$ cat src/rtl/counter_cmd_seq_pkg.sv
// Shared types for the counter command sequencer: opcodes, FSM states and
// the bounce-direction helper.
package counter_cmd_seq_pkg;

    typedef enum logic [1:0] {
        OP_LOAD   = 2'b00,
        OP_UP     = 2'b01,
        OP_DOWN   = 2'b10,
        OP_BOUNCE = 2'b11
    } op_e;

    typedef enum logic [1:0] {
        ST_IDLE = 2'b00,
        ST_LOAD = 2'b01,
        ST_RUN  = 2'b10,
        ST_DONE = 2'b11
    } state_e;

    localparam logic DIR_UP = 1'b1;

    // Direction for the next bounce step: reverse at whichever end is reached.
    function automatic logic bounce_dir(input logic dir, input logic at_max, input logic at_zero);
        logic next_dir;
        if (dir == DIR_UP) begin
            next_dir = !at_max;
        end else begin
            next_dir = at_zero;
        end
        return next_dir;
    endfunction

endpackage

$ cat src/rtl/counter_cmd_seq_if.sv
// Command handshake bundle between a command source and the counter sequencer.
interface counter_cmd_seq_if #(
    parameter int WIDTH = 4
);
    logic             cmd_valid;
    logic             cmd_ready;
    logic [1:0]       cmd_op;
    logic [WIDTH-1:0] cmd_data;
    logic             cmd_sat;
    logic             abort;

    modport master (
        output cmd_valid, cmd_op, cmd_data, cmd_sat, abort,
        input  cmd_ready
    );

    modport slave (
        input  cmd_valid, cmd_op, cmd_data, cmd_sat, abort,
        output cmd_ready
    );
endinterface

$ cat src/rtl/counter_cmd_seq.sv
// Sequencer that turns LOAD / STEP_UP / STEP_DOWN / BOUNCE commands into
// load_n / ce / up_down controls for a downstream up/down counter.
module counter_cmd_seq
    import counter_cmd_seq_pkg::*;
#(
    parameter int WIDTH = 4
) (
    input  logic             clk,
    input  logic             rst_n,
    counter_cmd_seq_if.slave cmd,
    input  logic             max_count,
    input  logic             zero,
    output logic             load_n,
    output logic [WIDTH-1:0] data_load,
    output logic             ce,
    output logic             up_down,
    output logic             busy,
    output logic             done,
    output logic             sat_hit
);

    localparam logic [WIDTH-1:0] ONE  = {{(WIDTH-1){1'b0}}, 1'b1};
    localparam logic [WIDTH-1:0] ZERO = {WIDTH{1'b0}};

    state_e           state_r;
    state_e           state_s;
    op_e              op_r;
    logic             sat_r;
    logic [WIDTH-1:0] data_r;
    logic [WIDTH-1:0] rem_r;
    logic             dir_r;
    logic             sat_hit_r;

    logic             accept_s;
    logic             stop_s;
    logic             step_s;
    logic             bounce_s;
    logic             run_dir_s;

    // Handshake, saturation stop and step qualification.
    always_comb begin
        accept_s = cmd.cmd_valid && (state_r == ST_IDLE);
        stop_s   = 1'b0;
        if (sat_r) begin
            case (op_r)
                OP_UP:   stop_s = max_count;
                OP_DOWN: stop_s = zero;
                default: stop_s = 1'b0;
            endcase
        end else begin
            stop_s = 1'b0;
        end
        bounce_s = bounce_dir(dir_r, max_count, zero);
        step_s   = (state_r == ST_RUN) && !stop_s && !cmd.abort;
        case (op_r)
            OP_UP:     run_dir_s = 1'b1;
            OP_DOWN:   run_dir_s = 1'b0;
            OP_BOUNCE: run_dir_s = bounce_s;
            default:   run_dir_s = 1'b1;
        endcase
    end

    // Next-state logic.
    always_comb begin
        state_s = state_r;
        case (state_r)
            ST_IDLE: begin
                if (accept_s) begin
                    if (op_e'(cmd.cmd_op) == OP_LOAD) begin
                        state_s = ST_LOAD;
                    end else if (cmd.cmd_data == ZERO) begin
                        state_s = ST_DONE;
                    end else begin
                        state_s = ST_RUN;
                    end
                end else begin
                    state_s = ST_IDLE;
                end
            end
            ST_LOAD: state_s = ST_DONE;
            ST_RUN: begin
                if (cmd.abort || stop_s || (rem_r == ONE)) begin
                    state_s = ST_DONE;
                end else begin
                    state_s = ST_RUN;
                end
            end
            ST_DONE: state_s = ST_IDLE;
            default: state_s = ST_IDLE;
        endcase
    end

    // Outputs; all decode the registered state so reset reaches them at once.
    always_comb begin
        cmd.cmd_ready = (state_r == ST_IDLE);
        load_n        = !((state_r == ST_LOAD) && !cmd.abort);
        ce            = step_s;
        up_down       = (state_r == ST_RUN) ? run_dir_s : 1'b1;
        busy          = (state_r == ST_LOAD) || (state_r == ST_RUN);
        done          = (state_r == ST_DONE);
        data_load     = data_r;
        sat_hit       = sat_hit_r;
    end

    // FSM state register.
    always_ff @(posedge clk or negedge rst_n) begin
        if (!rst_n) begin
            state_r <= ST_IDLE;
        end else begin
            state_r <= state_s;
        end
    end

    // Command latch, remaining-step count, bounce direction and sticky sat_hit.
    always_ff @(posedge clk or negedge rst_n) begin
        if (!rst_n) begin
            op_r      <= OP_LOAD;
            sat_r     <= 1'b0;
            data_r    <= ZERO;
            rem_r     <= ZERO;
            dir_r     <= DIR_UP;
            sat_hit_r <= 1'b0;
        end else if (accept_s) begin
            op_r      <= op_e'(cmd.cmd_op);
            sat_r     <= cmd.cmd_sat;
            data_r    <= cmd.cmd_data;
            rem_r     <= cmd.cmd_data;
            dir_r     <= DIR_UP;
            sat_hit_r <= 1'b0;
        end else begin
            if (step_s) begin
                rem_r <= rem_r - ONE;
                if (op_r == OP_BOUNCE) begin
                    dir_r <= bounce_s;
                end
            end
            if (((state_r == ST_LOAD) && cmd.abort) ||
                ((state_r == ST_RUN) && (cmd.abort || stop_s))) begin
                sat_hit_r <= 1'b1;
            end
        end
    end

endmodule

$ cat src/flat_wrapper.sv
// flat-port wrapper written by rule: the top's interface ports become plain ports
module counter_cmd_seq_flat import counter_cmd_seq_pkg::*;
#(
    parameter int WIDTH = 4
)
  (clk, rst_n, max_count, zero, load_n, data_load, ce, up_down, busy, done, sat_hit, cmd_cmd_valid, cmd_cmd_op, cmd_cmd_data, cmd_cmd_sat, cmd_abort, cmd_cmd_ready);
  counter_cmd_seq_if #(.WIDTH(WIDTH)) cmd_i ();
  input  logic clk;
  input  logic rst_n;
  input  logic max_count;
  input  logic zero;
  output logic load_n;
  output logic [WIDTH-1:0] data_load;
  output logic ce;
  output logic up_down;
  output logic busy;
  output logic done;
  output logic sat_hit;
  input wire logic [$bits(cmd_i.cmd_valid)-1:0] cmd_cmd_valid;
  input wire logic [$bits(cmd_i.cmd_op)-1:0] cmd_cmd_op;
  input wire logic [$bits(cmd_i.cmd_data)-1:0] cmd_cmd_data;
  input wire logic [$bits(cmd_i.cmd_sat)-1:0] cmd_cmd_sat;
  input wire logic [$bits(cmd_i.abort)-1:0] cmd_abort;
  output wire logic [$bits(cmd_i.cmd_ready)-1:0] cmd_cmd_ready;
  assign cmd_i.cmd_valid = cmd_cmd_valid;
  assign cmd_i.cmd_op = cmd_cmd_op;
  assign cmd_i.cmd_data = cmd_cmd_data;
  assign cmd_i.cmd_sat = cmd_cmd_sat;
  assign cmd_i.abort = cmd_abort;
  assign cmd_cmd_ready = cmd_i.cmd_ready;
  counter_cmd_seq #(.WIDTH(WIDTH)) u_core (.clk(clk), .rst_n(rst_n), .cmd(cmd_i), .max_count(max_count), .zero(zero), .load_n(load_n), .data_load(data_load), .ce(ce), .up_down(up_down), .busy(busy), .done(done), .sat_hit(sat_hit));
endmodule
$ cat config.mk
export PLATFORM = ihp-sg13g2
export DESIGN_NAME = counter_cmd_seq_flat
export DESIGN_NICKNAME = d
export VERILOG_FILES = /design/src/rtl/counter_cmd_seq_pkg.sv /design/src/rtl/counter_cmd_seq_if.sv /design/src/rtl/counter_cmd_seq.sv /design/src/flat_wrapper.sv
export SDC_FILE = /design/constraint.sdc
export NUM_CORES = 1
export LEC_CHECK = 0
export BUFFER_PORTS_ARGS = -buffer_cell sg13g2_buf_1
export CORE_ASPECT_RATIO = 0.7
export CORE_MARGIN = 20
export CORE_UTILIZATION = 25
export DETAILED_ROUTE_END_ITERATION = 10
export SYNTH_ARGS = -nofsm -noshare
export SYNTH_HDL_FRONTEND = slang
export SYNTH_SLANG_ARGS = --single-unit
$ cat constraint.sdc
create_clock -name clk -period 0.88 [get_ports clk]
set_input_delay 0.044 -clock clk [delete_from_list [all_inputs] [get_ports clk]]
set_output_delay 0.044 -clock clk [all_outputs]
set_load 0.01 [all_outputs]
==> out/metrics.yaml, run 1 <==
status: "finished with violations"
violations: "setup timing"
endpoint_kind: "output port"
fin_worst_skew_ns: 0.00310
drt-initial-drc-count: 64
synth_cells: 100
taps: 0
ys_types: 24
max_freq_mhz: 1010
htreeDepth: 2
final_core_util_pct: 37.1
rsz0062_at_grt: "true"
place_congestion: 0.491
grtUsagemetal4_pct: 0
timing.reg2reg.setup_slack_ns: -0.08
grt_pass1_vias: 915
avgSynthCellArea_um2: 15.7
clock_latency_ns: 0.19
power_mw: 3.35
grt_max_degree: 9
timing.final.max_slew_violations: 0
grt-ovfl-total: 0
die_x_um: 135
drv_fanout: 0
dpl.hpwl_um: 2950
yosysMostFrequentCell: "dfrbpq_1"
fillers: 386
crit_chain: "nor2b_2 > a221oi_1 > buf_1 > and2_1 > buf_2"
peakVddDrop_mv: 9.78
cp-start-kind: "flip-flop"
synthTopCellsByCount: "dfrbpq_1, o21ai_1, inv_1"
grt_pass1_wl_um: 5850
finalCritPeriodShare_pct: 113
hold_path.class: "primary input to flip-flop"
antenna_found_initial: 0
instances_no_fill: 159
netlist_area_mm2: 0.00157
die_h_um: 106
grt_busiest_layer: "Metal2"
worst_slack_ns: -0.114
critPathTopFamily: "compound AO/OA/AOI/OAI gates"
maxCapViolCount: 0
setup_tns_ns: -0.343
io_buffers: 23
fin_crit_ns: 0.994
dpl.cell_count: 142
metal3_usage_pct: 6.49
yosysWarnings: 1
path_buf_inv: 2
worst_pin_slew_ns: 0.194
ys_ff_latch: 15
place_ws_ns: -0.0788
cts_made_buffers: 5
antenna_left: 0
cts_hold_buf: 0
crit_fanout: 3
cp.required_ns: 0.84
cts.reportedPaths.clkPinSlew_ns: 0.03
cts.sinks: 15
gr-usage-all-layers_pct: 3.84
top_level_ports: 24
firstDrtPassIters: 4
diodes: 0
synth_nets: 113
grt.metal2_usage_pct: 9.20
drive_gt1_share_pct: 20.8
synth_ff_type: "dfrbpq_1"
syn2layout_area_growth_pct: 34.5
critical_path.slowest_cell: "a221oi_1"
final_hold_viol_count: 0
synth_top_area_share_pct: 46.9
seq_area_frac_synth_pct: 46.9
synth_top_cell_by_area: "dfrbpq_1"
cts_root_buffer: "buf_4"
rows: 16
crit_arrival_ns: 0.95
setup_violations: 6
max-slew-margin-rel_pct: 92.3
drc_errors: 0
wire_per_inst_um: 23.9
cts_tree: "built"
critical-path-max-stage-delay_ns: 0.21
vias: 893
clock_path_buffers: 2
synthTopCellsByArea: "dfrbpq_1, o21ai_1, nand2b_1"
wl_um: 3790
dieArea_mm2: 0.0143
start_util_pct: 27.6
via_per_inst: 5.62
cellPowerDensity_mw_per_mm2: 1590
fin_nets: 173
core_area_mm2: 0.00569
p_leak_nw: 231
crit_type: "flip-flop to output port"
[worst reg2reg max path: cells and delay by family, from the launching register on]
| family | cells | stage delay (ns) |
|---|---|---|
| AOI/OAI and AO/OA | 2 | 0.34 |
| DFF | 1 | 0.19 |
| and+or+nand+nor | 2 | 0.16 |
| buffers and inverters | 1 | 0.16 |
[cell type report]
type                       count  area, µm²  share of cell area (%)
multi-input combinational     74        775                    36.7
sequential                    15        742                    35.2
clock buffer                   5       72.6                    3.44
clock inverter                 1       5.44                   0.258
inverter                       9       50.8                    2.41
timing repair buffer          55        463                    21.9
[what timing repair did]
action | CTS | global route
pin swaps | 5 | 7
setup endpoints to repair | 15 | 15
setup buffers | 7 | 6
resized for setup | 14 | 9
[metrics by stage]
| step | cell area [µm²] | hold WS (ns) |
|---|---|---|
| finish | 2110 | 0.0167 |
| global route | 2110 | 0.00813 |
| CTS | 2030 | 0.0134 |
| detailed placement | 1880 | 0.208 |
| global placement | 1880 | 0.207 |
| floorplan | 1570 | 0.140 |
[flip-flops by register name, summed over array words and instances (netlist names)]
| register | count |
|---|---|
| u_core.data_load | 4 |
| u_core.dir_r | 1 |
| u_core.op_r | 2 |
| u_core.rem_r | 4 |
| u_core.sat_hit | 1 |
| u_core.sat_r | 1 |
| u_core.state_r | 2 |
[layout by cell type (no fill, tap or decap), types with 6 or more instances in the layout]
master / n
buf_1: 44
o21ai_1: 13
dfrbpq_1: 11
inv_1: 9
buf_2: 8
nand2_1: 7
and2_1: 6
nand3_1: 6
[per-layer routing]
layer	wire length [µm]	part of all wire, %	up-vias
Metal4	69	1.8	0
Metal3	1790	47	23
Metal2	1940	51	392
Metal1	-	-	478
Metal5	0	0	-
[power by group]
part           switching [mW]  internal (mW)
Combinational           0.673          0.742
Clock                   0.164          0.211
Sequential              0.162           1.40
[worst paths after layout]
path | startpoint | end | depth (start not counted)
max in group asynchronous | rst_n | u_core.sat_r | 2
max | u_core.op_r[0] | ce | 5
min | cmd_cmd_sat | u_core.sat_r | 3
min in group asynchronous | rst_n | u_core.sat_hit | 1
min reg2reg | u_core.data_load[2] | u_core.data_load[2] | 2
max reg2reg | u_core.op_r[0] | u_core.rem_r[1] | 5
[cells by family (layout without fill, tap and decap cells)]
kind of cell / Yosys count / count (layout) / synth area share, %
and+or+nand+nor: 48 / 48 / 28.8
buffers and inverters: 11 / 70 / 6.13
DFF: 15 / 15 / 46.9
muxes: 2 / 2 / 2.43
AOI/OAI and AO/OA: 24 / 24 / 15.7
(Power assumes the default switching activity.)
==> inputs of run 2 (changes only) <==
Settings changed: ABC_AREA from default to 1.
==> run 2 against run 1 <==
Against the previous run:
- the run still ends with setup timing unresolved
- sequential share of layout area rose by 3.7 points
- area after synthesis fell by 7.4%
- non-clock buffer count down 15
- clock-buffer cell count unchanged
- design area down 9.2%
- first-iteration DRC count down 27%
- routed wire length down 14%
- die area is 4.9% lower
- total power is 7.0% lower
- worst hold slack better by 0.026 ns
- combinational power down 17%
- critical path type unchanged
- critical endpoint unchanged
- largest power group unchanged
- highest routed layer unchanged
==> out/metrics.yaml, run 2 <==
r2r-end: "u_core.rem_r[2]"
internal_power_mw: 2.13
grt-ovfl-total: 0
drc_errors: 0
hp-start: "cmd_cmd_sat"
antenna_found_initial: 0
drive_gt1_share_pct: 25.3
finalCritPeriodShare_pct: 105
crit_chain: "nand2_2 > nand2_2 > nand2_2 > nand3_1 > buf_2 > inv_4 > buf_8"
fillers: 373
setup_tns_ns: -0.131
hold_depth: 3
violations: "setup timing"
wire_per_inst_um: 22.5
cp_common_cell: "nand2_2"
crit_fanout: 3
firstDrtPassIters: 4
final_hold_viol_count: 0
hold_path.class: "primary input to flip-flop"
top_level_ports: 24
seq_area_frac_synth_pct: 50.6
fin_crit_ns: 0.920
multi_input_area_um2: 642
maxCapViolCount: 0
grt_pass1_vias: 833
register_area_um2: 744
switching_share_pct: 31.5
dieArea_mm2: 0.0136
synth_cells: 102
fin_worst_skew_ns: 0.00400
ys_ff_latch: 15
die_h_um: 104
crit_arrival_ns: 0.88
synth_top_area_share_pct: 50.6
drv_fanout: 0
place_ws_ns: -0.00708
critical_path.slowest_cell: "dfrbpq_2"
cts.sinks: 15
gr-usage-all-layers_pct: 3.56
avgSynthCellArea_um2: 14.2
netlist_area_mm2: 0.00145
instances_no_fill: 146
cp.required_ns: 0.84
cts_root_buffer: "buf_4"
synth_nets: 115
grt_pass1_wl_um: 5230
cts_hold_buf: 0
crit_type: "flip-flop to output port"
cts_made_buffers: 5
combPwrFrac_pct: 37.8
die_x_um: 131
htreeDepth: 2
cellPowerDensity_mw_per_mm2: 1630
rsz0062_at_grt: "true"
place_congestion: 0.509
cp-start-kind: "flip-flop"
path_buf_inv: 3
clock_path_buffers: 2
status: "finished with violations"
peakVddDrop_mv: 10.4
max-slew-margin-rel_pct: 89.9
switching_power_mw: 0.982
syn2layout_area_growth_pct: 31.9
final_common_cell: "buf_1"
endpoint_kind: "output port"
rr_worst_depth: 8
fin_nets: 160
wl_um: 3280
io_buffers: 23
yosysWarnings: 1
fin_hold_ws_ns: 0.0430
timing.final.max_slew_violations: 0
synth_top_cell_by_area: "dfrbpq_1"
yosysMostFrequentCell: "nand2_1"
core_area_mm2: 0.00549
cts.reportedPaths.clkPinSlew_ns: 0.04
diodes: 0
critical-path-max-stage-delay_ns: 0.20
synth_ff_type: "dfrbpq_1"
worst_slack_ns: -0.0396
drt-initial-drc-count: 47
min_to: "u_core.sat_r"
synthTopCellsByCount: "nand2_1, dfrbpq_1, inv_1"
dpl.hpwl_um: 2580
via_per_inst: 5.33
p_leak_nw: 231
vias: 778
ys_types: 20
timing.reg2reg.setup_slack_ns: -0.03
synthTopCellsByArea: "dfrbpq_1, nand2_1, a21oi_1"
pwr-share-clk_pct: 12.0
setup_violations: 6
grt_max_degree: 9
clock_latency_ns: 0.18
max_freq_mhz: 1090
taps: 0
antenna_left: 0
start_util_pct: 26.5
power_frac_seq_pct: 50.2
mostFrequentLayoutCells: "buf_1, inv_1, nand2_1"
worst_pin_slew_ns: 0.253
cts_tree: "built"
rows: 16
critPathTopFamily: "simple AND/OR/NAND/NOR gates"
dpl.cell_count: 131
r2r-start: "u_core.op_r[1]"
run 2: cell types whose count changed in the layout (fill, tap and decap cells not counted), moves of 7 or more:
cell and delta:
a21oi_1 +7, buf_1 -11, nand2_1 +7, nand2_2 +9
run 2: area by class of cell:
class	count	area share [%]
Sequential cell	15	38.9
Multi-Input combinational cell	69	33.6
Timing Repair Buffer	40	18.1
Inverter	16	5.40
Clock buffer	5	3.79
Clock inverter	1	0.284
run 2: through the flow:
stage          area (µm²)  total power, mW  utilization [%]
5_1_grt              1910             3.32             34.9
3_5_place_dp         1690             2.54             30.8
6_report             1910             3.12             34.9
2_1_floorplan        1450             2.16                -
3_3_place_gp         1690             2.50             30.8
4_1_cts              1850             3.03             33.7
run 2: kinds of logic (layout without fill, tap and decap cells):
kind of cell | count (synthesis) | in the layout | share of synthesized area [%]
AO/OA/AOI/OAI | 21 | 21 | 13.4
XOR/XNOR | 2 | 2 | 2.00
buffers and inverters | 18 | 62 | 8.00
flip-flops | 15 | 15 | 50.6
AND/OR/NAND/NOR | 46 | 46 | 26.0
run 2: how the worst max path moves through the flow:
| stage | from | to | slack [ns] | cells after the start |
|---|---|---|---|---|
| after CTS | u_core.op_r[1] | ce | -0.03 | 7 |
| after global placement | u_core.op_r[0] | u_core.rem_r[1] | 0.03 | 8 |
| after global routing | u_core.op_r[0] | ce | -0.1 | 7 |
| after detailed placement | u_core.op_r[1] | u_core.rem_r[1] | -0.007 | 8 |
| after floorplan | u_core.state_r[1] | u_core.rem_r[1] | 0.05 | 7 |
| final | u_core.op_r[1] | ce | -0.04 | 7 |
run 2: metal layers:
metal / track usage [%] / wire, µm / up-vias
Metal1: - / - / 426
Metal2: 8.66 / 1710 / 344
Metal3: 5.94 / 1550 / 8
Metal4: 0 / 24 / 0
Metal5: 0 / 0 / -
run 2: what timing repair did:
item,CTS,global route
gates resized for setup,11,14
pin swaps,1,4
setup buffers,6,3
endpoints found under the setup margin,5,13
run 2: tightest hold or removal path, delay by kind of cell:
kind            cells  cell delay, ns
compound gates      1            0.03
simple gates        1            0.06
buf+inv             1            0.06
run 2: power by group through the flow:
| stage | clock, mW | sequential [mW] | combinational [mW] |
|---|---|---|---|
| 3_5_place_dp | 0 | 1.54 | 0.999 |
| 4_1_cts | 0.386 | 1.55 | 1.10 |
| 3_3_place_gp | 0 | 1.53 | 0.969 |
| 2_1_floorplan | 0 | 1.53 | 0.629 |
| 5_1_grt | 0.416 | 1.60 | 1.31 |
| 6_report | 0.375 | 1.56 | 1.18 |
==> inputs of run 3 (changes only) <==
Settings changed: CORE_AREA from default to 20 20 83 86, CORE_ASPECT_RATIO 0.7 to default, CORE_MARGIN 20 to default, CORE_UTILIZATION 25 to default, DIE_AREA from default to 0 0 103 106.
==> run 3 against run 2 <==
Against the previous run:
- flip-flop and latch count unchanged
- utilization increased by 15 points
- combinational power about the same
- clock power decreased by 26%
- setup slack improved by 0.027 ns
- sequential power about the same
- largest cell class unchanged
- routed wire length decreased by 7.2%
- via count decreased by 5.1%
- sequential share of layout area increased by 0.88 points
- critical path type is now flip-flop to flip-flop
- the run still ends with setup timing unresolved
- highest routed layer unchanged
- die area decreased by 20%
- fmax increased by 3.0%
- register-to-register slack improved by 0.02 ns
==> out/metrics.yaml, run 3 (same netlist as run 2, synthesis figures left out) <==
syn2layout_area_growth_pct: 28.6
worst_pin_slew_ns: 0.242
fin_area_mm2: 0.00187
final_common_cell: "buf_1"
dpl.hpwl_um: 2270
antenna_found_initial: 0
fillers: 233
fin_worst_skew_ns: 0.00713
endpoint_kind: "flip-flop"
wl_um: 3040
cp.required_ns: 0.93
crit_type: "flip-flop to flip-flop"
clock_latency_ns: 0.18
top_level_ports: 24
crit_fanout: 4
drc_errors: 0
timing.final.max_slew_violations: 0
max-slew-margin-rel_pct: 90.4
mostFrequentLayoutCells: "buf_1, inv_1, nand2_2, nand2_1, buf_2"
cts.sinks: 15
drt-initial-drc-count: 64
via_per_inst: 5.13
maxCapViolCount: 0
internal_power_mw: 2.02
hold_depth: 3
grt_pass1_wl_um: 4740
die_h_um: 106
combPwrFrac_pct: 38.5
setup_violations: 3
antenna_left: 0
cts.reportedPaths.clkPinSlew_ns: 0.05
grt_pass1_vias: 763
rr_worst_depth: 8
place_congestion: 0.479
finalCritPeriodShare_pct: 101
critical_path.slowest_cell: "dfrbpq_2"
final_hold_viol_count: 0
fin_nets: 158
start_util_pct: 38.5
io_buffers: 23
firstDrtPassIters: 4
taps: 0
fin_hold_ws_ns: 0.0439
routedLengthmetal2_um: 1910
drive_gt1_share_pct: 27.8
crit_arrival_ns: 0.95
dieArea_mm2: 0.0109
cellPowerDensity_mw_per_mm2: 1590
power_frac_seq_pct: 52.2
max_freq_mhz: 1120
wl_metal3_um: 1080
rsz0062_at_grt: "true"
die_x_um: 103
critical-path-max-stage-delay_ns: 0.21
crit_chain: "nand2_2 > nand2_2 > nand2_2 > nand3_1 > buf_2 > buf_2 > nand3_1 > nand3_1"
cp-start-kind: "flip-flop"
cts_tree: "built"
placed_area_mm2: 0.00168
grt_max_degree: 9
vias: 738
switching_power_mw: 0.961
status: "finished with violations"
cts_hold_buf: 0
metal4WireLength_um: 55
worst_slack_ns: -0.0130
switching_share_pct: 32.3
violations: "setup timing"
pwr-share-clk_pct: 9.3
cts_root_buffer: "buf_2"
diodes: 0
fin_crit_ns: 0.893
grt-ovfl-total: 0
cts_made_buffers: 5
p_leak_nw: 128
hold_path.class: "primary input to flip-flop"
rows: 16
htreeDepth: 2
core_area_mm2: 0.00377
wire_per_inst_um: 21.1
peakVddDrop_mv: 12.2
clock_path_buffers: 2
gr-usage-all-layers_pct: 4.16
drv_fanout: 0
==> run 3: cell types whose count changed in the layout (fill, tap and decap cells not counted), sizes merged <==
cell,previous run,this run
buf,45,43
==> run 3: cell type report <==
cell class | count | area (µm²) | area share (%)
clock buffer | 5 | 45.4 | 2.43
clock inverter | 1 | 5.44 | 0.292
inverter | 16 | 105 | 5.64
multi-input combinational | 69 | 648 | 34.7
sequential | 15 | 742 | 39.7
timing repair buffer | 38 | 321 | 17.2
==> run 3: path summary, 6_finish.rpt <==
| check | startpoint | slack [ns] | to |
|---|---|---|---|
| worst max register to register | u_core.op_r[1] | -0.01 | u_core.rem_r[1] |
| worst max-delay path | u_core.op_r[1] | -0.01 | u_core.rem_r[1] |
| worst min-delay path | cmd_cmd_sat | 0.04 | u_core.sat_r |
| min in group asynchronous | rst_n | 0.23 | u_core.op_r[1] |
| worst min register to register | u_core.data_load[3] | 0.30 | u_core.data_load[3] |
| max in group asynchronous | rst_n | 0.52 | u_core.rem_r[1] |
==> run 3: repair_timing <==
action,4_1_cts,5_1_grt
setup endpoints to repair,3,12
setup buffers,3,3
gates resized for setup,11,17
pin swaps,1,5
==> run 3: per-stage QoR <==
step | power [mW] | instances | setup WS, ns | util (%) | TNS [ns]
5_1_grt | 3.19 | 144 | -0.106 | 49.5 | -0.478
4_1_cts | 2.86 | 141 | -0.0114 | 47.5 | -0.0174
6_report | 2.98 | 144 | -0.0130 | 49.5 | -0.0348
3_5_place_dp | 2.50 | 132 | 0.0230 | 44.5 | 0
3_3_place_gp | 2.49 | 132 | 0.0408 | 44.5 | 0
2_1_floorplan | 2.16 | 102 | 0.0548 | - | 0
==> run 3: power groups by stage <==
stage | Clock, mW | Sequential (mW) | Combinational, mW
global route | 0.316 | 1.59 | 1.29
detailed placement | 0 | 1.53 | 0.966
floorplan | 0 | 1.53 | 0.629
CTS | 0.284 | 1.53 | 1.05
finish | 0.277 | 1.55 | 1.15
global placement | 0 | 1.53 | 0.961
==> run 3: critical path, delay by kind of cell, from the launching register on <==
| family | cells | cell delay, ns |
|---|---|---|
| flops | 1 | 0.21 |
| buf+inv | 2 | 0.20 |
| simple gates | 6 | 0.36 |
==> run 3: layer usage <==
| metal | track usage [%] | vias up | share of wire (%) |
|---|---|---|---|
| Metal1 | - | 421 | - |
| Metal2 | 12.3 | 305 | 63 |
| Metal3 | 5.40 | 12 | 35 |
| Metal4 | 0 | 0 | 1.8 |
| Metal5 | 0 | - | 0 |
